[src/rtl/iir_inv_section2.sv]
// iir_inv_section2
// Second-order inverse (pole-cancelling FIR) section:
//   y[n] = x[n] - MA1*x[n-1] - MA2*x[n-2]
// One 11x12 signed multiplier is time-shared across two cycles.
//
// Ports
//   clk        in   single clock, rising edge
//   rst_n      in   asynchronous active-low reset
//   in_valid   in   x carries a sample
//   in_ready   out  block accepts a sample this cycle (registered, IDLE only)
//   x          in   signed Q1.10 input sample
//   out_valid  out  y carries a result (registered)
//   out_ready  in   downstream accepts y this cycle
//   y          out  signed Q1.10 output sample (registered)
module iir_inv_section2 #(
    parameter logic signed [11:0] MA1 = 12'sh608,  // Q2.10, +1.5078
    parameter logic signed [11:0] MA2 = 12'shC8F   // Q2.10, -0.8604
) (
    input  logic               clk,
    input  logic               rst_n,
    input  logic               in_valid,
    output logic               in_ready,
    input  logic signed [10:0] x,
    output logic               out_valid,
    input  logic               out_ready,
    output logic signed [10:0] y
);

    typedef enum logic [1:0] {IDLE, M1, M2, OUT} state_t;

    state_t             state_q;
    logic               in_ready_q;
    logic               out_valid_q;
    logic signed [10:0] y_q;
    logic signed [10:0] xl_q;   // sample latched at accept
    logic signed [10:0] x1_q;   // x[n-1]
    logic signed [10:0] x2_q;   // x[n-2]
    // Q5.20: |x<<10| + |2 products| stays below 2^23, so 25 bits never overflow
    logic signed [24:0] acc_q;

    logic signed [10:0] mul_a;
    logic signed [11:0] mul_b;
    logic signed [22:0] prod;      // Q3.20
    logic signed [24:0] acc_load;  // x in Q5.20
    logic signed [24:0] diff;
    logic signed [24:0] rnd;
    logic signed [10:0] sat;

    // Shared multiplier: M2 uses x[n-2]/MA2, otherwise x[n-1]/MA1
    always_comb begin
        mul_a = x1_q;
        mul_b = MA1;
        if (state_q == M2) begin
            mul_a = x2_q;
            mul_b = MA2;
        end
        prod = 23'(mul_a) * 23'(mul_b);
    end

    always_comb begin
        acc_load = {{4{x[10]}}, x, 10'b0};
        diff     = acc_q - 25'(prod);
        // Round half up, then drop the 10 extra fraction bits
        rnd      = (diff + 25'sd512) >>> 10;
        sat      = rnd[10:0];
        if (rnd > 25'sd1023)
            sat = 11'sd1023;
        else if (rnd < -25'sd1024)
            sat = -11'sd1024;
    end

    always_ff @(posedge clk or negedge rst_n) begin
        if (!rst_n) begin
            state_q     <= IDLE;
            in_ready_q  <= 1'b0;
            out_valid_q <= 1'b0;
            y_q         <= '0;
            xl_q        <= '0;
            x1_q        <= '0;
            x2_q        <= '0;
            acc_q       <= '0;
        end else begin
            case (state_q)
                IDLE: begin
                    // in_ready comes up one edge after reset release
                    in_ready_q <= 1'b1;
                    if (in_ready_q && in_valid) begin
                        xl_q       <= x;
                        acc_q      <= acc_load;
                        in_ready_q <= 1'b0;
                        state_q    <= M1;
                    end
                end
                M1: begin
                    acc_q   <= diff;
                    state_q <= M2;
                end
                M2: begin
                    // History moves only here, so a stalled sample cannot corrupt it
                    y_q         <= sat;
                    x2_q        <= x1_q;
                    x1_q        <= xl_q;
                    out_valid_q <= 1'b1;
                    state_q     <= OUT;
                end
                OUT: begin
                    if (out_ready) begin
                        out_valid_q <= 1'b0;
                        in_ready_q  <= 1'b1;
                        state_q     <= IDLE;
                    end
                end
                default: state_q <= IDLE;
            endcase
        end
    end

    assign in_ready  = in_ready_q;
    assign out_valid = out_valid_q;
    assign y         = y_q;

endmodule

[config.mk]
export PLATFORM = asap7
export DESIGN_NAME = iir_inv_section2
export DESIGN_NICKNAME = d
export VERILOG_FILES = /design/src/rtl/iir_inv_section2.sv
export SDC_FILE = /design/constraint.sdc
export NUM_CORES = 1
export LEC_CHECK = 0
export ABC_CLOCK_PERIOD_IN_PS = 3010
export BUFFER_PORTS_ARGS = -buffer_cell BUFx2_ASAP7_75t_R
export CAP_MARGIN = 20
export CORE_MARGIN = 1.2
export CORE_UTILIZATION = 40
export CORNER = TC
export CTS_CLUSTER_SIZE = 30
export DETAILED_ROUTE_END_ITERATION = 12
export PLACE_DENSITY = 0.55
export REMOVE_ABC_BUFFERS = 1
export SLEW_MARGIN = 20
export SYNTH_ARGS = -nofsm -noshare
export SYNTH_HDL_FRONTEND = slang
export SYNTH_SLANG_ARGS = --single-unit
export TNS_END_PERCENT = 5
[constraint.sdc]
# times in ps, capacitances in fF
create_clock -name clk -period 3010 [get_ports clk]
set_input_delay 602 -clock clk [delete_from_list [all_inputs] [get_ports clk]]
set_output_delay 602 -clock clk [all_outputs]
set_load 2 [all_outputs]
==> results of run 1 <==
-- worst min-delay path by stage --
stage | from | to | slack [ps]
3_5_place_dp | y[8] | y[8] | 58
6_report | y[3] | y[3] | 56
4_1_cts | acc_q[2] | acc_q[2] | 56
5_1_grt | acc_q[2] | acc_q[2] | 57
3_3_place_gp | acc_q[2] | acc_q[2] | 56
2_1_floorplan | acc_q[2] | acc_q[2] | 54
-- logic make-up (layout without fill, tap and decap cells) --
family,Yosys count,in the layout,synth area share [%]
AO/OA/AOI/OAI,214,214,20.1
XOR/XNOR,118,118,15.6
adder cells (fa/ha/maj),94,94,14.1
buffers and inverters,179,182,7.93
flip-flops,73,73,22.7
other,1,73,0.0359
AND/OR/NAND/NOR,253,253,19.5
-- flip-flops by register name, summed over array words and instances, names as in the netlist --
register,flops
out_valid,1
in_ready,1
xl_q,11
state_q,2
x2_q,11
acc_q,25
y,11
x1_q,11
-- per-layer routing --
metal	routed length [um]	GRT usage [%]	share of wire, %
M7	0	0	0
M6	0	0	0
M5	24	0.989	0.91
M4	186	1.73	7.0
M3	1330	17.3	51
M2	1090	20.6	41
-- synth_stat cells, drive strengths merged (4+ instances only) --
master / count / area share [%]
INV: 134 / 4.9
XNOR2: 84 / 11
AO21: 74 / 5.3
DFFASRHQN: 73 / 23
FA: 67 / 11
NAND2: 52 / 3.7
BUF: 45 / 3.1
NOR2: 42 / 3.0
AND3: 40 / 3.0
OR3: 36 / 2.6
XOR2: 34 / 4.5
AND2: 33 / 2.4
OR2: 33 / 2.4
OA21: 31 / 2.6
AOI21: 27 / 2.6
MAJ: 27 / 2.9
OAI21: 21 / 2.0
AOI22: 13 / 1.6
OA211: 12 / 1.2
AO221: 7 / 0.84
OA22: 7 / 0.84
AND5: 5 / 1.2
AO32: 5 / 0.48
AND4: 4 / 0.36
-- layout make-up --
cell class	instances	area [um2]	area share [%]
multi-input combinational	679	84.3	64.9
clock inverter	6	1.02	0.786
tie	73	3.19	2.46
clock buffer	10	1.09	0.842
timing repair buffer	32	2.87	2.21
inverter	134	5.93	4.57
sequential	73	27.7	21.3
tap	128	3.73	2.87
-- through the flow --
step                cell area, um2  setup slack (ps)  cells  hold slack (ps)  utilization, %
global route                   130              1739   1135             57.2            43.2
CTS                            129              1797   1133             56.4            43.0
global placement               127              1811   1117             55.8            42.3
finish                         130              1790   1135             56.3            43.2
detailed placement             127              1799   1117             57.5            42.3
floorplan                      121              1714    959             54.3               -
==> impl_results.md, run 1 <==
* Status: complete, no violations
* Final period utilization at between 40% and 50%
* CTS tree: built
* Clock sinks at between 70 and 80
* Final setup vio count at 0
* Worst slew margin at between 30% and 40%
* Area Overhead vs Synth at 6.70%
* Routed wire per std cell at 2.33 um
* Crit-path max cell delay at just over 200 ps
* Setup TNS Final at 0 ps
* Hold Vio Cnt, Final at 0
* Syn Inst Count at roughly 930
* Post-synth top flop: DFFASRHQNx1
* Worst Path Arrival at 1268 ps
* Worst slew pin tran at 224 ps
* Commonest cells after routing, fill and taps aside: 131 x INVx1, 83 x XNOR2x2, 74 x AO21x1, 73 x DFFASRHQNx1, 73 x TIEHIx1
* First-pass DRT Iterations at 4
* Sequential area share after synthesis at 22.7%
* Worst R2R Path Depth at 18
* YS warnings at 1
* IO buf count at 27
* Mapped cell area at roughly 120 um2
* Post-cts sizing count at 0
* Post-Syn Area per Cell at between 0.1 and 0.15 um2
* Starting Density at about two fifths
* Most frequent CP cell: FAx1
* CP top delay family: adder cells
* Crit path max fanout at 27
* # hold bufs at CTS at 0
* Asr flop ratio synth at 100%
* Setup crit end kind: flop
* Final Max Tran Viols at 0
* Setup bufs post-CTS at 0
* Post-route ant nets at 0
* Number of global-route vias before repair at approximately 7400
* Reg2reg setup slack at about 1800 ps
* Worst EP required at slightly above 3000 ps
* CTS Buffer Depth at 2
* Critical Path Source Type: flop
* WP depth at 18
* Cell variety after synth at between 40 and 50
* Layout Skew at approximately 5.6 ps
* Most common cell after layout, fill and taps aside: INVx1
* Setup CP Type: reg2reg
* Max-cap violations at 0
* Fmax at roughly 820 MHz
* Die height at 19.8 um
* Fill cells at around 1600
* Worst path buffer plus inverter count at 3
* Initial DRC count at 217
* Critical path, cell by cell: INVx3 > OR3x1 > FAx1 > FAx1 > INVx1 > FAx1 > FAx1 > INVx1 > FAx1 > OA211x2 > AO21x1 > OAI21x1 > OA21x2 > XNOR2x2 > AND2x2 > AND5x2 > OA31x2 > AOI22x1
* Gr ovfl total at 0
* Core area at around 300 um2
* Tmin final at around 1200 ps
* Crit path launch: state_q[0]
* Die Width at ~20 um
* Final wirelength at 2640 um
* Worst R2R Start: state_q[0]
* Vias at roughly 8200
* Final #Nets at approximately 1100
* Root Driver: BUFx4
* Via density at 7.23
* I/O pin cnt at 28
* Worst Setup EP: y[1]
* Hold-critical path depth at 1
* H-tree level count at 3
* Final RePlAce weighted congestion at 0.564
* Total Routing Usage GR at 8.38%
* Clock Pin Slew Worst Setup and Hold Paths at between 20 and 30 ps
* Final HPWL DP at between 2000 and 2500 um
* Worst Hold Class: reg2reg
* Global-route wire length before repair at roughly 4100 um
* Reg2reg end: y[1]
* DRC errors left at 0
* Crit path max-delay cell type: FAx1
* CTS Buf Count at 9
* Unrepaired setup endpoints after global routing: false
* # rows at 64
* Pin count of the biggest net entering global routing at 74
* Die Area at about 400 um2
* Antenna Cells at 0
* Layout cell share with drive strength beyond 1 at between 30 and 40%
* Worst skew pair latency at between 60 and 70 ps
* FF+latch count, synth at 73
Power of run 1 is left out: the tool's default activity adds up to more than one toggle a clock period on the data nets, which glitch-free logic cannot reach.
==> run 2, diff against run 1 <==
Settings changed: ABC_AREA from default to 1, ABC_CLOCK_PERIOD_IN_PS 3010 to 1240.
Clock period 3010 ps to 1240 ps, I/O delays scaled along.
==> run 2 against run 1 <==
Compared with the run above:
- non-clock buffer count is 4 higher
- final cell count is 7.9% higher
- via count is 1.2% lower
==> impl_results.md, run 2 <==
* Status: complete, no violations
* Clock sinks at 73 (unchanged)
* Worst EP required at 1299 ps (-1759 ps)
* Worst R2R Path Depth at 23 (+5)
* CTS Buffer Depth at 2 (unchanged)
* Layout Skew at 6.29 ps (+0.736 ps)
* Post-Syn Area per Cell at 0.124 um2 (-4.7%)
* Syn Inst Count at 995 (+6.8%)
* Most common cell after layout, fill and taps aside: INVx1
* Via density at 6.62 (-8.5%)
* Area Overhead vs Synth at 8.49%
* Pre-CTS WS at 10.4 ps (-1788 ps)
* Setup CP Type: reg2reg
* Sequential area share after synthesis at 22.3% (-0.40 points)
* Hold EP: x1_q[0]
* Min-delay src: xl_q[0]
* Critical Path Source Type: flop
* Cell with the most instances after synthesis: INVx1
* Final RePlAce weighted congestion at 0.574 (+1.9%)
* Antenna Cells at 0 (unchanged)
* Pin count of the biggest net entering global routing at 70 (-5.4%)
* Commonest cells after routing, fill and taps aside: 195 x INVx1, 102 x NOR2x1, 93 x AO21x1, 87 x XOR2x2
* Vias at 8109 (-1.2%)
* First-pass DRT Iterations at 4 (unchanged)
* DRC errors left at 0 (unchanged)
* Setup crit end kind: flop
* Final #Nets at 1174 (+8.3%)
* # rows at 64 (unchanged)
* Fmax at 851 MHz (+3.9%)
* Asr flop ratio synth at 100% (unchanged)
* Worst R2R Start: state_q[0]
* Synth area leaders: DFFASRHQNx1 22%, XOR2x2 11%, FAx1 11%
* Root Driver: BUFx4
* Final setup vio count at 0 (unchanged)
* M2 WL at 1090 um (-0.27%)
* Initial DRC count at 124 (-43%)
* Die Area at 400 um2 (+1.6%)
* Tmin final at 1175 ps (-45.4 ps)
* Unrepaired setup endpoints after global routing: false
* Setup TNS Final at 0 ps (unchanged)
* FF+latch count, synth at 73 (unchanged)
* Final HPWL DP at 2090 um (+0.80%)
* Worst skew pair latency at 69 ps (about the same)
* Post-route ant nets at 0 (unchanged)
* Reg with most FFs: acc_q
* WL M3 at 1180 um (-11%)
* Routed wire per std cell at 2.03 um (-13%)
* Crit path max fanout at 53 (+96%)
* CTS tree: built
* Number of global-route vias before repair at 7666 (+3.4%)
* Cell variety after synth at 35 (-27%)
* Core area at 303 um2 (+0.93%)
* Max-cap violations at 0 (unchanged)
* Worst slew pin tran at 239 ps (+14.9 ps)
* Gr ovfl total at 0 (unchanged)
* Crit path launch: state_q[0]
* Die Width at 20.0 um (+0.78%)
* Layout cell share with drive strength beyond 1 at 22.5% (-10 points)
* Worst Path Arrival at 1234 ps (-34 ps)
* Total Routing Usage GR at 7.84% (-0.54 points)
* Synth top cells by count: 195 x INVx1, 102 x NOR2x1, 93 x AO21x1, 87 x XOR2x2, 73 x DFFASRHQNx1
* Reg2reg setup slack at 65 ps (-1725 ps)
* IO buf count at 27 (unchanged)
* Top-area cell type share of the netlist area at 22.3% (-0.40 points)
* Starting Density at 40.8% (+0.34 points)
* Worst Hold Class: reg2reg
* Reg2reg end: y[6]
* I/O pin cnt at 28 (unchanged)
* Worst setup margin at 65.0 ps (-1725 ps)
* Fin util at 44.3% (+1.1 points)
* M4 Routed Length at 194 um (+4.3%)
* Final Max Tran Viols at 0 (unchanged)
* Post-synth top area cell: DFFASRHQNx1
* YS warnings at 1 (unchanged)
* CTS Buf Count at 9 (unchanged)
* Max reg flops at 25 (unchanged)
* Die height at 20.0 um (+0.78%)
* H-tree level count at 3 (unchanged)
* Final period utilization at 94.8% (+54 points)
* Mapped cell area at 124 um2 (+1.8%)
* Final wirelength at 2490 um (-5.7%)
* Clock Pin Slew Worst Setup and Hold Paths at 33 ps (+3 ps)
* Worst slew margin at 25.5% (-4.7 points)
* Hold-critical path depth at 1 (unchanged)
* Hold Vio Cnt, Final at 0 (unchanged)
* Post-synth top flop: DFFASRHQNx1
* Global-route wire length before repair at 4060 um (-1.2%)
run 2: timing repair:
item | 4_1_cts | 5_1_grt
gates resized for setup | 0 | 1
setup buffers | 0 | 3
hold buffers | 0 | 0
setup endpoints to repair | 0 | 11
run 2: critical path: stages, from the launching register on:
cell	delay (ps)
DFFASRHQNx1	109
NAND2x2	45
BUFx4	82
NOR2x1	70
MAJx2	55
FAx1	144
INVx1	44
FAx1	75
FAx1	55
INVx1	21
FAx1	69
XOR2x2	48
AND2x2	23
AO221x1	28
AO21x1	27
INVx1	14
OAI21x1	18
AO21x1	27
XOR2x2	38
INVx1	25
OAI21x1	29
INVx1	15
AOI21x1	56
AOI21x1	24
run 2: logic make-up (layout without fill, tap and decap cells):
| group | Yosys count | count (layout) | share of synthesized area (%) |
|---|---|---|---|
| compound gates | 262 | 262 | 22.7 |
| simple gates | 253 | 253 | 19.9 |
| buf+inv | 221 | 251 | 8.78 |
| xor+xnor | 115 | 115 | 14.9 |
| flops | 73 | 73 | 22.3 |
| fa+ha+maj | 70 | 70 | 11.4 |
| other cells | 1 | 73 | 0.0353 |
run 2: worst max path at each step:
stage                     slack, ps  depth (start not counted)   end
after floorplan                  -4                         24  y[0]
after global placement           26                         23  y[1]
after detailed placement         10                         23  y[2]
after CTS                         5                         23  y[6]
after global routing              5                         23  y[4]
final                            65                         23  y[6]
run 2: stage by stage:
step	hold slack [ps]	cells	instance area, um2
floorplan	56.9	1045	125
global placement	58.5	1204	131
detailed placement	58.5	1204	131
CTS	51.6	1220	133
global route	51.6	1225	134
finish	50.4	1225	134
run 2: routing by layer:
| layer | GRT usage (%) | part of all wire (%) | up-vias |
|---|---|---|---|
| M1 | - | - | 3098 |
| M3 | 15.0 | 47 | 326 |
| M2 | 20.1 | 44 | 4664 |
| M7 | 0 | 0 | - |
| M6 | 0 | 0 | 0 |
| M4 | 2.07 | 7.8 | 19 |
| M5 | 0.929 | 0.84 | 2 |
run 2: area by class of cell:
| type | instances | area [um2] |
|---|---|---|
| Fill cell | 1634 | 169 |
| Inverter | 199 | 8.86 |
| Clock buffer | 9 | 0.919 |
| Multi-Input combinational cell | 700 | 85.3 |
| Tap cell | 128 | 3.73 |
| Tie cell | 73 | 3.19 |
| Timing Repair Buffer | 36 | 3.24 |
| Sequential cell | 73 | 27.7 |
| Clock inverter | 7 | 1.49 |
Power of run 2 is left out for the same reason.
==> run 3, diff against run 2 <==
Settings changed: ABC_AREA 1 to default.
==> run 3 against run 2 <==
Compared with the run above:
- flip-flop and latch count is the same
- via count grew 0.55%
- sequential share of layout area grew 0.83 points
- fmax grew 6.4%
- clock skew grew 1.0 ps
- worst setup slack gained 71 ps
- first-iteration DRC count grew 58%
==> impl_results.md, run 3 (synthesis gave the netlist of run 1 again) <==
* Final HPWL DP at 2140 um (+2.4%)
* CTS Buffer Depth at 2 (unchanged)
* Post-route ant nets at 0 (unchanged)
* Hold EP: acc_q[2]
* Final setup vio count at 0 (unchanged)
* Worst slew pin tran at 235 ps (-3.20 ps)
* Worst slew margin at 26.5% (+1.0 points)
* M4 Routed Length at 198 um (+2.1%)
* Register area at 27.7 um2 (unchanged)
* Worst R2R Start: state_q[1]
* Reg with most FFs: acc_q
* Setup crit end kind: flop
* Reg2reg setup slack at 136 ps (+71 ps)
* Die Width at 19.8 um (-0.77%)
* Worst R2R Path Depth at 25 (+8.7%)
* H-tree level count at 3 (unchanged)
* Commonest cells after routing, fill and taps aside: 131 x INVx1, 83 x XNOR2x2, 74 x AO21x1, 73 x DFFASRHQNx1, 73 x TIEHIx1
* Global-route wire length before repair at 4070 um (+0.32%)
* Unrepaired setup endpoints after global routing: false
* Number of global-route vias before repair at 7406 (-3.4%)
* Worst Path Arrival at 1161 ps (-73 ps)
* Die Area at 394 um2 (-1.5%)
* Final period utilization at 89.0% (-5.7 points)
* Status: complete, no violations
* Tmin final at 1104 ps (-71.2 ps)
* Hold-critical path depth at 1 (unchanged)
* Max-cap violations at 0 (unchanged)
* CTS tree: built
* Layout cell share with drive strength beyond 1 at 32.6% (+10 points)
* CTS Buf Count at 9 (unchanged)
* Reg2reg end: y[4]
* Routed wire per std cell at 2.31 um (+14%)
* Final #Nets at 1087 (-7.4%)
* Final Max Tran Viols at 0 (unchanged)
* Worst skew pair latency at 69 ps (about the same)
* Layout Cells excl Fill at 1137 (-7.2%)
* Crit path max fanout at 25 (-53%)
* Fin util at 43.0% (-1.3 points)
* Top layer used by detailed routing: M5
* Worst Hold Class: reg2reg
* Layout Skew at 7.34 ps (+1.05 ps)
* Area Overhead vs Synth at 6.11%
* Fmax at 906 MHz (+6.4%)
* WL M3 at 1330 um (+12%)
* Hold_ws at 54.6 ps (+4.22 ps)
* Gr ovfl total at 0 (unchanged)
* DRC errors left at 0 (unchanged)
* Clock sinks at 73 (unchanged)
* IO buf count at 27 (unchanged)
* Root Driver: BUFx4
* I/O pin cnt at 28 (unchanged)
* Worst setup margin at 136 ps (+71.2 ps)
* Critical Path Source Type: flop
* Final RePlAce weighted congestion at 0.571 (-0.59%)
* Pre-CTS WS at 146 ps (+135 ps)
* Max reg flops at 25 (unchanged)
* # hold bufs at CTS at 0 (unchanged)
* Vias at 8154 (+0.55%)
* Pin count of the biggest net entering global routing at 56 (-20%)
* Core area at 300 um2 (-0.92%)
* Setup bufs post-CTS at 0 (unchanged)
* Most common cell after layout, fill and taps aside: INVx1
* Placed cells at 1122 (-6.8%)
* Initial DRC count at 196 (+58%)
* Total Routing Usage GR at 8.32% (+0.48 points)
* Hold Vio Cnt, Final at 0 (unchanged)
* Min-delay src: acc_q[2]
* First-pass DRT Iterations at 4 (unchanged)
* # rows at 64 (unchanged)
* Crit path launch: state_q[1]
* Worst EP required at 1297 ps (about the same)
* Antenna Cells at 0 (unchanged)
* Post-cts sizing count at 0 (unchanged)
* Via density at 7.17 (+8.3%)
* M2 WL at 1070 um (-1.6%)
* Clock Pin Slew Worst Setup and Hold Paths at 26 ps (-7 ps)
* Fill cells at 1603 (-1.9%)
* Starting Density at 40.5% (-0.34 points)
* Multi-input logic area at 84.3 um2 (-1.1%)
* Die height at 19.8 um (-0.77%)
* Final wirelength at 2630 um (+5.7%)
* Setup CP Type: reg2reg
-- run 3: critical path, stage by stage, from the launching register on --
cell	delay [ps]
DFFASRHQNx1	111
INVx1	22
BUFx3	43
AND2x2	77
BUFx3	64
NOR2x1	34
OR2x2	34
FAx1	71
XNOR2x2	42
FAx1	43
INVx1	18
FAx1	71
OR2x2	36
MAJx2	33
MAJx2	30
MAJx2	38
INVx1	12
OR3x1	16
OA21x2	20
OA211x2	35
AND5x2	46
AND5x2	49
AND2x4	24
AND5x2	42
OA31x2	50
AOI22x1	18
-- run 3: worst max path at each step --
| stage | endpoint | slack [ps] | cells past startpoint |
|---|---|---|---|
| final | y[4] | 136 | 25 |
| after global routing | y[4] | 87 | 25 |
| after CTS | y[6] | 140 | 25 |
| after detailed placement | y[3] | 146 | 25 |
| after global placement | y[0] | 152 | 25 |
| after floorplan | y[0] | -56 | 21 |
-- run 3: layout make-up --
cell class                 instances  share of cell area (%)
clock buffer                      10                   0.869
clock inverter                     5                   0.373
inverter                         134                    4.60
multi-input combinational        679                    65.3
sequential                        73                    21.4
tap                              128                    2.89
tie                               73                    2.47
timing repair buffer              35                    2.07
-- run 3: per-stage QoR --
| stage | setup TNS, ps | area [um2] |
|---|---|---|
| after global routing | 0 | 129 |
| final | 0 | 129 |
| after global placement | 0 | 128 |
| after CTS | 0 | 129 |
| after detailed placement | 0 | 128 |
| after floorplan | -601 | 121 |
-- run 3: metal layers --
metal / vias to the layer above / track usage (%)
M5: 0 / 1.06
M3: 369 / 17.3
M7: - / 0
M1: 2990 / -
M6: 0 / 0
M2: 4765 / 20.2
M4: 30 / 1.63
Power of run 3 is left out for the same reason.
